<file path="src/rtl/fir_pkg.sv">
// Shared types and defaults for the FIR sample-writer slice: state encoding,
// parameter defaults and the per-frame sample counter width.
package fir_pkg;

    localparam int DATA_W_DEF     = 16;
    localparam int FRAME_LEN_DEF  = 64;
    localparam int BUF_DEPTH_DEF  = 4;
    localparam int GAP_CYCLES_DEF = 2;
    localparam int FRAME_CNT_W    = 16;

    typedef enum logic [1:0] {
        IDLE  = 2'd0,
        BURST = 2'd1,
        GAP   = 2'd2,
        PAD   = 2'd3
    } state_t;

    // One extra bit so the counter can represent FRAME_LEN itself.
    function automatic int cntWidth(input int frameLen);
        return $clog2(frameLen) + 1;
    endfunction

endpackage

</file>
<file path="src/rtl/sync_fifo_small.sv">
// Small single-clock FIFO with full/empty flags; a push into a full FIFO is
// accepted when a pop happens in the same cycle.
module sync_fifo_small #(
    parameter int WIDTH = 16,
    parameter int DEPTH = 4
) (
    input  logic             clk_i,
    input  logic             rst_i,
    input  logic             push_i,
    input  logic             pop_i,
    input  logic [WIDTH-1:0] wdata_i,
    output logic [WIDTH-1:0] head_o,
    output logic             full_o,
    output logic             empty_o
);

    localparam int AW = $clog2(DEPTH);

    logic [WIDTH-1:0] mem [DEPTH];
    logic [AW-1:0]    wrPtr_q;
    logic [AW-1:0]    rdPtr_q;
    logic [AW:0]      count_q;
    logic             doPush;
    logic             doPop;

    assign full_o  = (count_q == (AW+1)'(DEPTH));
    assign empty_o = (count_q == '0);
    assign doPop   = pop_i && !empty_o;
    assign doPush  = push_i && (!full_o || doPop);
    assign head_o  = mem[rdPtr_q];

    always_ff @(posedge clk_i) begin
        if (doPush) begin
            mem[wrPtr_q] <= wdata_i;
        end
    end

    always_ff @(posedge clk_i or posedge rst_i) begin
        if (rst_i) begin
            wrPtr_q <= '0;
            rdPtr_q <= '0;
            count_q <= '0;
        end else begin
            if (doPush) begin
                wrPtr_q <= wrPtr_q + AW'(1);
            end
            if (doPop) begin
                rdPtr_q <= rdPtr_q + AW'(1);
            end
            case ({doPush, doPop})
                2'b10:   count_q <= count_q + (AW+1)'(1);
                2'b01:   count_q <= count_q - (AW+1)'(1);
                default: count_q <= count_q;
            endcase
        end
    end

endmodule

</file>
<file path="src/rtl/fir_frame_writer.sv">
// Buffers upstream samples and writes them to the FIR core in frames of FRAME_LEN.
// Optional zero-padding on flush is built when FIR_WRITER_ZERO_PAD_EN is defined.
module fir_frame_writer
    import fir_pkg::*;
#(
    parameter int DATA_W     = DATA_W_DEF,
    parameter int FRAME_LEN  = FRAME_LEN_DEF,
    parameter int BUF_DEPTH  = BUF_DEPTH_DEF,
    parameter int GAP_CYCLES = GAP_CYCLES_DEF
) (
    input  logic                   clk1,
    input  logic                   rst,
    input  logic [DATA_W-1:0]      s_data,
    input  logic                   s_valid,
    output logic                   s_ready,
    input  logic                   able2write,
    input  logic                   flush,
    output logic [DATA_W-1:0]      data_out,
    output logic                   write_ctrl,
    output logic                   frame_done,
    output logic [FRAME_CNT_W-1:0] frame_count,
    output logic                   busy
);

    localparam int CntW = cntWidth(FRAME_LEN);
    localparam int GapW = $clog2(GAP_CYCLES + 1);
    localparam logic [CntW-1:0] LastIdx = CntW'(FRAME_LEN - 1);
    localparam logic [GapW-1:0] LastGap = GapW'(GAP_CYCLES - 1);

    state_t                 state_q, stateD;
    logic [CntW-1:0]        sampleCnt_q, sampleCntD;
    logic [GapW-1:0]        gapCnt_q, gapCntD;
    logic [DATA_W-1:0]      dataOut_q, dataD;
    logic                   write_q, writeD;
    logic                   donePend_q, donePendD;
    logic                   frameDone_q;
    logic [FRAME_CNT_W-1:0] frameCount_q;
    logic                   ready_q;

    logic                   fifoPush;
    logic                   fifoPop;
    logic                   fifoFull;
    logic                   fifoEmpty;
    logic [DATA_W-1:0]      fifoHead;

    // ready_q keeps s_ready low while reset is held and for no longer.
    assign s_ready  = ready_q && !fifoFull;
    assign fifoPush = s_valid && s_ready;

    sync_fifo_small #(
        .WIDTH (DATA_W),
        .DEPTH (BUF_DEPTH)
    ) u_fifo (
        .clk_i   (clk1),
        .rst_i   (rst),
        .push_i  (fifoPush),
        .pop_i   (fifoPop),
        .wdata_i (s_data),
        .head_o  (fifoHead),
        .full_o  (fifoFull),
        .empty_o (fifoEmpty)
    );

`ifndef FIR_WRITER_ZERO_PAD_EN
    logic unusedFlush;
    assign unusedFlush = flush;
`endif

    always_comb begin
        stateD     = state_q;
        sampleCntD = sampleCnt_q;
        gapCntD    = gapCnt_q;
        dataD      = dataOut_q;
        writeD     = 1'b0;
        donePendD  = 1'b0;
        fifoPop    = 1'b0;
        case (state_q)
            IDLE: begin
                if (!fifoEmpty && able2write) begin
                    stateD = BURST;
                end
            end
            BURST: begin
`ifdef FIR_WRITER_ZERO_PAD_EN
                if (flush && (sampleCnt_q != '0)) begin
                    stateD = PAD;
                end else
`endif
                if (able2write && !fifoEmpty) begin
                    fifoPop = 1'b1;
                    writeD  = 1'b1;
                    dataD   = fifoHead;
                end
            end
            GAP: begin
                if (gapCnt_q == LastGap) begin
                    stateD = IDLE;
                end else begin
                    gapCntD = gapCnt_q + GapW'(1);
                end
            end
`ifdef FIR_WRITER_ZERO_PAD_EN
            PAD: begin
                if (able2write) begin
                    writeD = 1'b1;
                    dataD  = '0;
                end
            end
`endif
            default: stateD = IDLE;
        endcase
        // Frame accounting is shared by FIFO writes and zero-pad writes.
        if (writeD) begin
            if (sampleCnt_q == LastIdx) begin
                sampleCntD = '0;
                gapCntD    = '0;
                stateD     = GAP;
                donePendD  = 1'b1;
            end else begin
                sampleCntD = sampleCnt_q + CntW'(1);
            end
        end
    end

    always_ff @(posedge clk1 or posedge rst) begin
        if (rst) begin
            state_q      <= IDLE;
            sampleCnt_q  <= '0;
            gapCnt_q     <= '0;
            dataOut_q    <= '0;
            write_q      <= 1'b0;
            donePend_q   <= 1'b0;
            frameDone_q  <= 1'b0;
            frameCount_q <= '0;
            ready_q      <= 1'b0;
        end else begin
            state_q     <= stateD;
            sampleCnt_q <= sampleCntD;
            gapCnt_q    <= gapCntD;
            dataOut_q   <= dataD;
            write_q     <= writeD;
            donePend_q  <= donePendD;
            frameDone_q <= donePend_q;
            ready_q     <= 1'b1;
            if (donePend_q) begin
                frameCount_q <= frameCount_q + FRAME_CNT_W'(1);
            end
        end
    end

    assign data_out    = dataOut_q;
    assign write_ctrl  = write_q;
    assign frame_done  = frameDone_q;
    assign frame_count = frameCount_q;
    assign busy        = (state_q != IDLE);

endmodule

</file>
<file path="config.mk">
export PLATFORM = asap7
export DESIGN_NAME = fir_frame_writer
export DESIGN_NICKNAME = d
export VERILOG_FILES = /design/src/rtl/fir_pkg.sv /design/src/rtl/sync_fifo_small.sv /design/src/rtl/fir_frame_writer.sv
export SDC_FILE = /design/constraint.sdc
export NUM_CORES = 1
export LEC_CHECK = 0
export BUFFER_PORTS_ARGS = -buffer_cell BUFx2_ASAP7_75t_R
export CORE_MARGIN = 1.5
export CORE_UTILIZATION = 35
export CORNER = TC
export DETAILED_ROUTE_END_ITERATION = 16
export MAX_ROUTING_LAYER = M5
export SLEW_MARGIN = 20
export SYNTH_ARGS = -nofsm -noshare
export SYNTH_HDL_FRONTEND = slang
export SYNTH_HIERARCHICAL = 1
export SYNTH_MINIMUM_KEEP_SIZE = 0
export SYNTH_SLANG_ARGS = --single-unit
export TNS_END_PERCENT = 1
</file>
<file path="constraint.sdc">
# times in ps, capacitances in fF
create_clock -name clk1 -period 500 [get_ports clk1]
set_input_delay 25 -clock clk1 [delete_from_list [all_inputs] [get_ports clk1]]
set_output_delay 25 -clock clk1 [all_outputs]
set_load 2 [all_outputs]
</file>
==> flow_summary.ini, run 1 <==
[status]
status = finished, final reports clean

[timing]
worstMarginPinSlew_ps = 218
fin_setup_tns_ps = 0
setup-violations-final = 0
max_freq_ghz = 2.26
slew_violations = 0
rsz0062_at_grt = no
final-hold-violation-count = 0
period_share = 0.884
slew_headroom = 0.318
finalClockSkew_ps = 5.79
period_minus_slack_ps = 442

[layout]
nets = 749
syn_to_final_growth_pct = 20.5
drive_above_1_share = 0.405
mostFrequentLayoutCells = 108 x BUFx2, 82 x INVx1, 71 x NAND2x1, 67 x OA21x2, 64 x DFFHQNx1
n_antenna_cell = 0
final_common_cell = BUFx2

[logic_synthesis]
ys_types = 28
synth_top_area_share = 0.256
netlist_area_um2 = 79.9
synthXorXnorAreaFrac = 0.0429
synthSimpleGateAreaFrac = 0.190
yosys.area.top_type = DFFASRHQNx1
syn_inst = 576
ys_ff_latch = 118
yosys_most_used_dff = DFFHQNx1
synth_comb_area_leader = compound AO/OA/AOI/OAI gates
synthTopCellsByArea = DFFASRHQNx1 26%, DFFHQNx1 23%, OA21x2 8.6%
synth-compound-area-share = 0.192
yosysWarningCount = 33
synthAdderAreaFrac = 0
postSynth.asyncResetShare = 0.458
synth_seq_area_share = 0.490
syn_avg_cell_area_um2 = 0.139

[setup_path]
crit_buf_inv = 3
crit_family = simple AND/OR/NAND/NOR gates
crit_slowest_cell = DFFASRHQNx1
cp_max_fo = 32
path_cells = AND3x1 -> OR4x1 -> INVx1 -> BUFx3 -> NOR2x1 -> AO211x2 -> NAND2x1 -> OA21x2 -> BUFx2
cp-start-kind = flop
worstSetupPathType = flop to flop
end_kind = flop
max_stage_delay_ps = 94
worstPathRequired_ps = 572
arrival_ps = 514

[cts]
cts_tree = done
clk_latency_ps = 85
path_clk_slew_ps = 15
cts_buffers = 17
cts_root_buffer = BUFx4
post_cts_resized = 0
clock_path_buffers = 2
cts.sinks = 118
h-tree-depth = 4

[drt]
drt_iter0_drc = 86
firstDrtPassIters = 4
vias = 5268
routed_wl_mm = 1.51
drc_errors = 0
ant_nets = 0
via_per_inst = 6.19
wl_per_cell_um = 1.78

[global_routing]
grt_start_max_net_pins = 67
grt_pass1_vias = 4902
grt_overflow = 0
grt_pass1_wl_mm = 2.40
grt_usage = 0.0744

[power]
pwr_density_cell_nw_per_um2 = 14700
p_total_mw = 1.42
p_clk_frac = 0.233
power_frac_seq = 0.374
p_leak_nw = 75.3
netSwitchingFraction = 0.326
ir_worst_vdd_v = 0.00368
switchingPower_mw = 0.462
intPower_mw = 0.955
pwr-share-comb = 0.393

[run]
maxCapViolCount = 0

[floorplanning]
boundaryPins = 57
die_h_um = 18.1
die-area_um2 = 328
dieWidth_um = 18.1
coreArea_um2 = 224
start_util = 0.357
placementRows = 55

[hold_path]
min_path_type = input port to flop

[placement]
dp_hpwl_um = 973
io_buffer_count = 55
globalplace.congestion = 0.550
-- cell type report --
class                      count  area [um^2]
inverter                      83         3.65
tap                          110         3.21
clock inverter                11         1.04
sequential                   118         39.1
fill                        1132          127
multi-input combinational    339         34.0
timing repair buffer         114         8.40
clock buffer                  21         4.48
tie                           55         2.41
-- logic make-up (layout without fill, tap and decap cells) --
family / Yosys count / in the layout
xor+xnor: 21 / 21
compound gates: 149 / 149
other cells: 2 / 55
flops: 118 / 118
buf+inv: 117 / 229
simple gates: 169 / 169
-- metal layers --
layer	track usage	up-vias	routed length [um]	part of all wire
M1	-	2120	-	-
M2	0.131	2906	642	0.42
M3	0.111	200	736	0.49
M4	0.0209	42	91	0.060
M5	0.0171	0	41	0.027
M6	-	0	0	0
M7	-	-	0	0
-- worst reg2reg max path, stage delays in order, from the launching register on --
cell and delay (ps):
DFFASRHQNx1 94, AND3x1 45, OR4x1 45, INVx1 14
BUFx3 44, NOR2x1 26, AO211x2 77, NAND2x1 42
OA21x2 26, BUFx2 18
-- power by group through the flow --
stage                     Sequential [mW]  Combinational (mW)  Clock, mW
after floorplan                     0.523               0.495          0
final                               0.530               0.557      0.329
after CTS                           0.531               0.557      0.333
after global routing                0.537               0.584      0.343
after detailed placement            0.539               0.545          0
after global placement              0.538               0.540          0
-- sequential cells by signal, summed over array words and instances (netlist names) --
name	cells
u_fifo/count_q	3
write_ctrl	1
u_fifo/mem	64
frame_count	16
frame_done	1
u_fifo/wrPtr_q	2
gapCnt_q	2
data_out	16
state_q	2
u_fifo/rdPtr_q	2
ready_q	1
donePend_q	1
sampleCnt_q	7
-- cell usage after synthesis (12+ instances only) --
| master | instances |
|---|---|
| BUFx2 | 24 |
| NAND2x1 | 71 |
| OA211x2 | 18 |
| AND3x1 | 39 |
| OA21x2 | 67 |
| INVx1 | 83 |
| OR2x2 | 18 |
| AO21x2 | 20 |
| DFFASRHQNx1 | 54 |
| DFFHQNx1 | 64 |
| AO21x1 | 32 |
| OR3x1 | 12 |
-- final timing paths --
path | start | end | slack, ps | cells past startpoint
worst max-delay path | u_fifo/count_q[1] | u_fifo/mem[2][12] | 58 | 9
worst min-delay path | s_data[7] | u_fifo/mem[2][7] | 6 | 4
worst max register to register | u_fifo/count_q[1] | u_fifo/mem[2][12] | 58 | 9
worst min register to register | donePend_q | frame_done | 64 | 1
max in group asynchronous | rst | data_out[12] | 426 | 4
min in group asynchronous | rst | u_fifo/count_q[0] | 14 | 6
-- stage by stage --
step	area [um^2]	std cells	setup slack, ps	utilization	hold slack, ps
floorplan	82.2	629	72.8	-	18.6
global placement	86.9	766	79.1	0.388	43.5
detailed placement	86.9	766	76.6	0.388	44.8
CTS	95.5	841	61.3	0.427	0.0642
global route	96.3	851	40.0	0.430	0.405
finish	96.3	851	58.0	0.430	5.54
-- what timing repair did --
item	4_1_cts	5_1_grt
hold buffers	43	10
hold endpoints to repair	119	15
setup buffers	0	0
No activity file was read; power rests on OpenSTA's default activity.
==> inputs of run 2 (changes only) <==
--- a/config.mk
+++ b/config.mk
@@ -5,12 +5,13 @@
 export SDC_FILE = /design/constraint.sdc
 export NUM_CORES = 1
 export LEC_CHECK = 0
-export BUFFER_PORTS_ARGS = -buffer_cell BUFx2_ASAP7_75t_R
 export CORE_MARGIN = 1.5
 export CORE_UTILIZATION = 35
 export CORNER = TC
 export DETAILED_ROUTE_END_ITERATION = 16
+export DONT_BUFFER_PORTS = 1
 export MAX_ROUTING_LAYER = M5
+export SKIP_LAST_GASP = 1
 export SLEW_MARGIN = 20
 export SYNTH_ARGS = -nofsm -noshare
 export SYNTH_HDL_FRONTEND = slang
==> run 2 against run 1 <==
  * First-iteration DRC count increased by 51%
  * Register-to-register slack about the same
  * Setup slack improved by 0.88 ps
  * Clock power decreased by 2%
  * Core utilization decreased by 0.72 points
  * Global-route usage increased by 0.13 points
  * Via count decreased by 0.53%
  * Critical path type unchanged
==> flow_summary.ini, run 2 (synthesis results as in run 1) <==
[setup_path]
reg2reg_to = u_fifo/mem[2][9]
critPathCapture = u_fifo/mem[2][9]
startpoint = u_fifo/count_q[1]
worstReg2RegStart = u_fifo/count_q[1]
worstSetupPathType = flop to flop
crit_family = simple AND/OR/NAND/NOR gates
path_depth = 9
worstPathRequired_ps = 570
max_stage_delay_ps = 94
crit_buf_inv = 3
reg2reg_depth = 9
r2r_slack_ps = 59
crit_slowest_cell = DFFASRHQNx1
cp-start-kind = flop
path_cells = AND3x1 -> OR4x1 -> INVx1 -> BUFx3 -> NOR2x1 -> AO211x2 -> NAND2x1 -> OA21x2 -> BUFx2
arrival_ps = 511
cp_max_fo = 32
end_kind = flop

[floorplanning]
die-area_um2 = 328
coreArea_um2 = 224
start_util = 0.357
placementRows = 55
boundaryPins = 57
die_h_um = 18.1
dieWidth_um = 18.1

[layout]
largest_register_ffs = 64
syn_to_final_growth_pct = 18.5
n_antenna_cell = 0
mostFrequentLayoutCells = 90 x BUFx2, 82 x INVx1, 71 x NAND2x1, 67 x OA21x2, 64 x DFFHQNx1
drive_above_1_share = 0.387
fin_area_um2 = 94.7
nets = 729
finalCoreUtilization = 0.423
regMostFlops = u_fifo/mem
final_common_cell = BUFx2

[power]
pwr-share-comb = 0.393
netSwitchingFraction = 0.318
p_leak_nw = 72.9
switchingPower_mw = 0.446
power_frac_seq = 0.378
ir_worst_vdd_v = 0.00393
pwr_density_cell_nw_per_um2 = 14800
p_clk_frac = 0.229
intPower_mw = 0.956

[global_routing]
grt_pass1_wl_mm = 2.43
grt_pass1_vias = 4930
grt_overflow = 0
grt_usage = 0.0757
grt_start_max_net_pins = 67

[drt]
ant_nets = 0
vias = 5240
drt_iter0_drc = 130
wl_per_cell_um = 1.85
routed_wl_mm = 1.53
firstDrtPassIters = 4
drc_errors = 0
via_per_inst = 6.32

[cts]
cts_tree = done
holdBufCountCts = 86
cts_buffers = 17
clk_latency_ps = 84
h-tree-depth = 4
cts_root_buffer = BUFx4
path_clk_slew_ps = 15
post_cts_resized = 0
postCtsSetupBuffers = 0
clock_path_buffers = 2
cts.sinks = 118

[timing]
slew_headroom = 0.232
max_freq_ghz = 2.27
finalClockSkew_ps = 6.22
period_minus_slack_ps = 441
rsz0062_at_grt = no
timing.final.ws_setup_ps = 58.9
fin_setup_tns_ps = 0
slew_violations = 0
period_share = 0.882
worstMarginPinSlew_ps = 246
final-hold-violation-count = 0
setup-violations-final = 0

[placement]
placed_area_um2 = 82.9
dpl_worst_slack_ps = 80.9
globalplace.congestion = 0.543
io_buffer_count = 0
dp_hpwl_mm = 1.00

[hold_path]
min_path_type = input port to asynchronous set/reset pin

[run]
maxCapViolCount = 0

[status]
status = finished, final reports clean
run 2: layout make-up:
| class | count | area, um^2 |
|---|---|---|
| multi-input combinational | 339 | 34.0 |
| clock inverter | 6 | 0.481 |
| tie | 55 | 2.41 |
| sequential | 118 | 39.1 |
| inverter | 83 | 3.65 |
| fill | 1094 | 129 |
| clock buffer | 24 | 4.83 |
| timing repair buffer | 94 | 7.00 |
| tap | 110 | 3.21 |
run 2: through the flow:
| step | instances | hold WS (ps) | power (mW) |
|---|---|---|---|
| after floorplan | 629 | 18.6 | 1.02 |
| after detailed placement | 711 | 23.8 | 1.06 |
| after CTS | 827 | 0.230 | 1.41 |
| after global routing | 829 | 0.314 | 1.45 |
| after global placement | 711 | 23.6 | 1.05 |
| final | 829 | 2.48 | 1.40 |
run 2: how the worst min path moves through the flow:
| stage | endpoint | depth (start not counted) |
|---|---|---|
| after global routing | u_fifo/mem[0][3] | 4 |
| after global placement | u_fifo/count_q[1] | 1 |
| after CTS | u_fifo/mem[3][6] | 4 |
| after floorplan | u_fifo/count_q[0] | 1 |
| after detailed placement | u_fifo/count_q[1] | 1 |
| final | data_out[15] | 3 |
run 2: power by group through the flow:
stage          sequential [mW]  combinational [mW]  clock [mW]
2_1_floorplan            0.523               0.495           0
3_3_place_gp             0.536               0.514           0
3_5_place_dp             0.538               0.519           0
4_1_cts                  0.531               0.553       0.325
5_1_grt                  0.537               0.579       0.335
6_report                 0.530               0.551       0.321
run 2: routing by layer:
| layer | routed length, um | share of wire | track usage | up-vias |
|---|---|---|---|---|
| M3 | 743 | 0.48 | 0.114 | 235 |
| M1 | - | - | - | 2076 |
| M7 | 0 | 0 | - | - |
| M6 | 0 | 0 | - | 0 |
| M2 | 640 | 0.42 | 0.134 | 2890 |
| M5 | 38 | 0.025 | 0.0153 | 0 |
| M4 | 111 | 0.072 | 0.0198 | 39 |
run 2: tightest hold or removal path: cells and delay by family:
kind	cells	cell delay (ps)
buf+inv	3	104
==> inputs of run 3 (changes only) <==
--- a/config.mk
+++ b/config.mk
@@ -8,6 +8,7 @@
 export CORE_MARGIN = 1.5
 export CORE_UTILIZATION = 35
 export CORNER = TC
+export CTS_BUF_LIST = BUFx8_ASAP7_75t_R
 export DETAILED_ROUTE_END_ITERATION = 16
 export DONT_BUFFER_PORTS = 1
 export MAX_ROUTING_LAYER = M5
==> run 3 against run 2 <==
  * Flip-flop and latch count unchanged
  * Wire length down 2.0%
  * Clock-buffer cell count down 6
  * Hold slack better by 0.46 ps
  * Combinational power down 0.7%
  * Final cell count down 4.2%
  * Largest power group unchanged
  * Critical path type unchanged
  * Design area down 4.1%
  * Sequential share of layout area up 1.8 points
==> flow_summary.ini, run 3 (synthesis results as in run 1) <==
[cts]
postCtsSetupBuffers = 0
holdBufCountCts = 53
cts_buffers = 17
cts_tree = done
cts_root_buffer = BUFx8
path_clk_slew_ps = 16
h-tree-depth = 4
post_cts_resized = 0
clk_latency_ps = 62
clock_path_buffers = 2
cts.sinks = 118

[timing]
max_freq_ghz = 2.28
slew_violations = 0
rsz0062_at_grt = no
period_share = 0.878
slew_headroom = 0.209
hold_slack_ps = 2.94
setup-violations-final = 0
final-hold-violation-count = 0
worstMarginPinSlew_ps = 253
fin_setup_tns_ps = 0
finalClockSkew_ps = 4.49
timing.final.ws_setup_ps = 60.8
period_minus_slack_ps = 439

[placement]
dp_hpwl_mm = 1.00
placed_area_um2 = 82.9
globalplace.congestion = 0.543
io_buffer_count = 0
dpl_worst_slack_ps = 80.9
place_inst = 711

[layout]
mostFrequentLayoutCells = 84 x INVx1, 71 x NAND2x1, 67 x OA21x2, 64 x DFFHQNx1, 55 x TIEHIx1
syn_to_final_growth_pct = 13.6
fin_cells = 794
final_common_cell = INVx1
finalCoreUtilization = 0.406
multi_input_area_um2 = 34.0
regArea_um2 = 39.1
largest_register_ffs = 64
regMostFlops = u_fifo/mem
drive_above_1_share = 0.352
nets = 694
n_antenna_cell = 0
fin_area_um2 = 90.8
nFillCells = 1093

[drt]
drc_errors = 0
via_per_inst = 6.45
drt_iter0_drc = 109
routed-wl-m3_um = 737
firstDrtPassIters = 4
wl_per_cell_um = 1.89
routed_wl_mm = 1.50
ant_nets = 0
wl_m4_um = 95
vias = 5123
m2_length_um = 633

[power]
ir_worst_vdd_v = 0.00394
p_total_mw = 1.32
pwr_density_cell_nw_per_um2 = 14500
p_leak_nw = 67.9

[status]
status = finished, final reports clean

[floorplanning]
die-area_um2 = 328
coreArea_um2 = 224
start_util = 0.357
boundaryPins = 57
dieWidth_um = 18.1
placementRows = 55
die_h_um = 18.1

[global_routing]
grt_start_max_net_pins = 67
grt_overflow = 0
grt_usage = 0.0742
grt_pass1_vias = 4781
grt_pass1_wl_mm = 2.37

[setup_path]
worstReg2RegStart = u_fifo/count_q[1]
cp-start-kind = flop
worstSetupPathType = flop to flop
reg2reg_to = u_fifo/mem[2][9]
crit_slowest_cell = DFFASRHQNx1
cp_max_fo = 32
worstPathRequired_ps = 549
path_cells = AND3x1 -> OR4x1 -> INVx1 -> BUFx3 -> NOR2x1 -> AO211x2 -> NAND2x1 -> OA21x2 -> BUFx2
end_kind = flop
r2r_slack_ps = 61
reg2reg_depth = 9
max_stage_delay_ps = 94
arrival_ps = 489

[hold_path]
min_path_type = input port to asynchronous set/reset pin

[run]
maxCapViolCount = 0
==> run 3: critical path: cells and delay by family (launching register included) <==
kind                   cells  cell delay, ps
AOI/OAI and AO/OA          2             100
buffers and inverters      3              76
DFF                        1              94
and+or+nand+nor            4             143
==> run 3: layout make-up <==
| class | instances | share of cell area |
|---|---|---|
| Tap cell | 110 | 0.0353 |
| Clock buffer | 18 | 0.0347 |
| Sequential cell | 118 | 0.431 |
| Inverter | 83 | 0.0401 |
| Tie cell | 55 | 0.0265 |
| Multi-Input combinational cell | 339 | 0.374 |
| Clock inverter | 12 | 0.00947 |
| Timing Repair Buffer | 59 | 0.0490 |
==> run 3: power by group <==
part	switching [mW]	total (mW)	internal, mW
Clock	0.110	0.240	0.130
Sequential	0.0742	0.530	0.456
Combinational	0.255	0.547	0.292
Total	0.439	1.32	0.878
==> run 3: metal layers <==
metal,vias up,share of wire,track usage
M4,38,0.063,0.0191
M3,213,0.49,0.112
M5,0,0.023,0.0162
M7,-,0,-
M6,0,0,-
M2,2866,0.42,0.131
M1,2006,-,-
==> run 3: worst max path at each step <==
| stage | slack, ps | depth (start not counted) | start | end |
|---|---|---|---|---|
| 2_1_floorplan | 73 | 13 | u_fifo/count_q[1] | u_fifo/mem[3][0] |
| 3_3_place_gp | 80 | 8 | u_fifo/count_q[1] | u_fifo/mem[2][12] |
| 3_5_place_dp | 81 | 8 | u_fifo/count_q[1] | u_fifo/mem[2][11] |
| 4_1_cts | 65 | 9 | u_fifo/count_q[1] | u_fifo/mem[2][8] |
| 5_1_grt | 44 | 9 | u_fifo/count_q[1] | u_fifo/mem[2][13] |
| 6_report | 61 | 9 | u_fifo/count_q[1] | u_fifo/mem[2][9] |
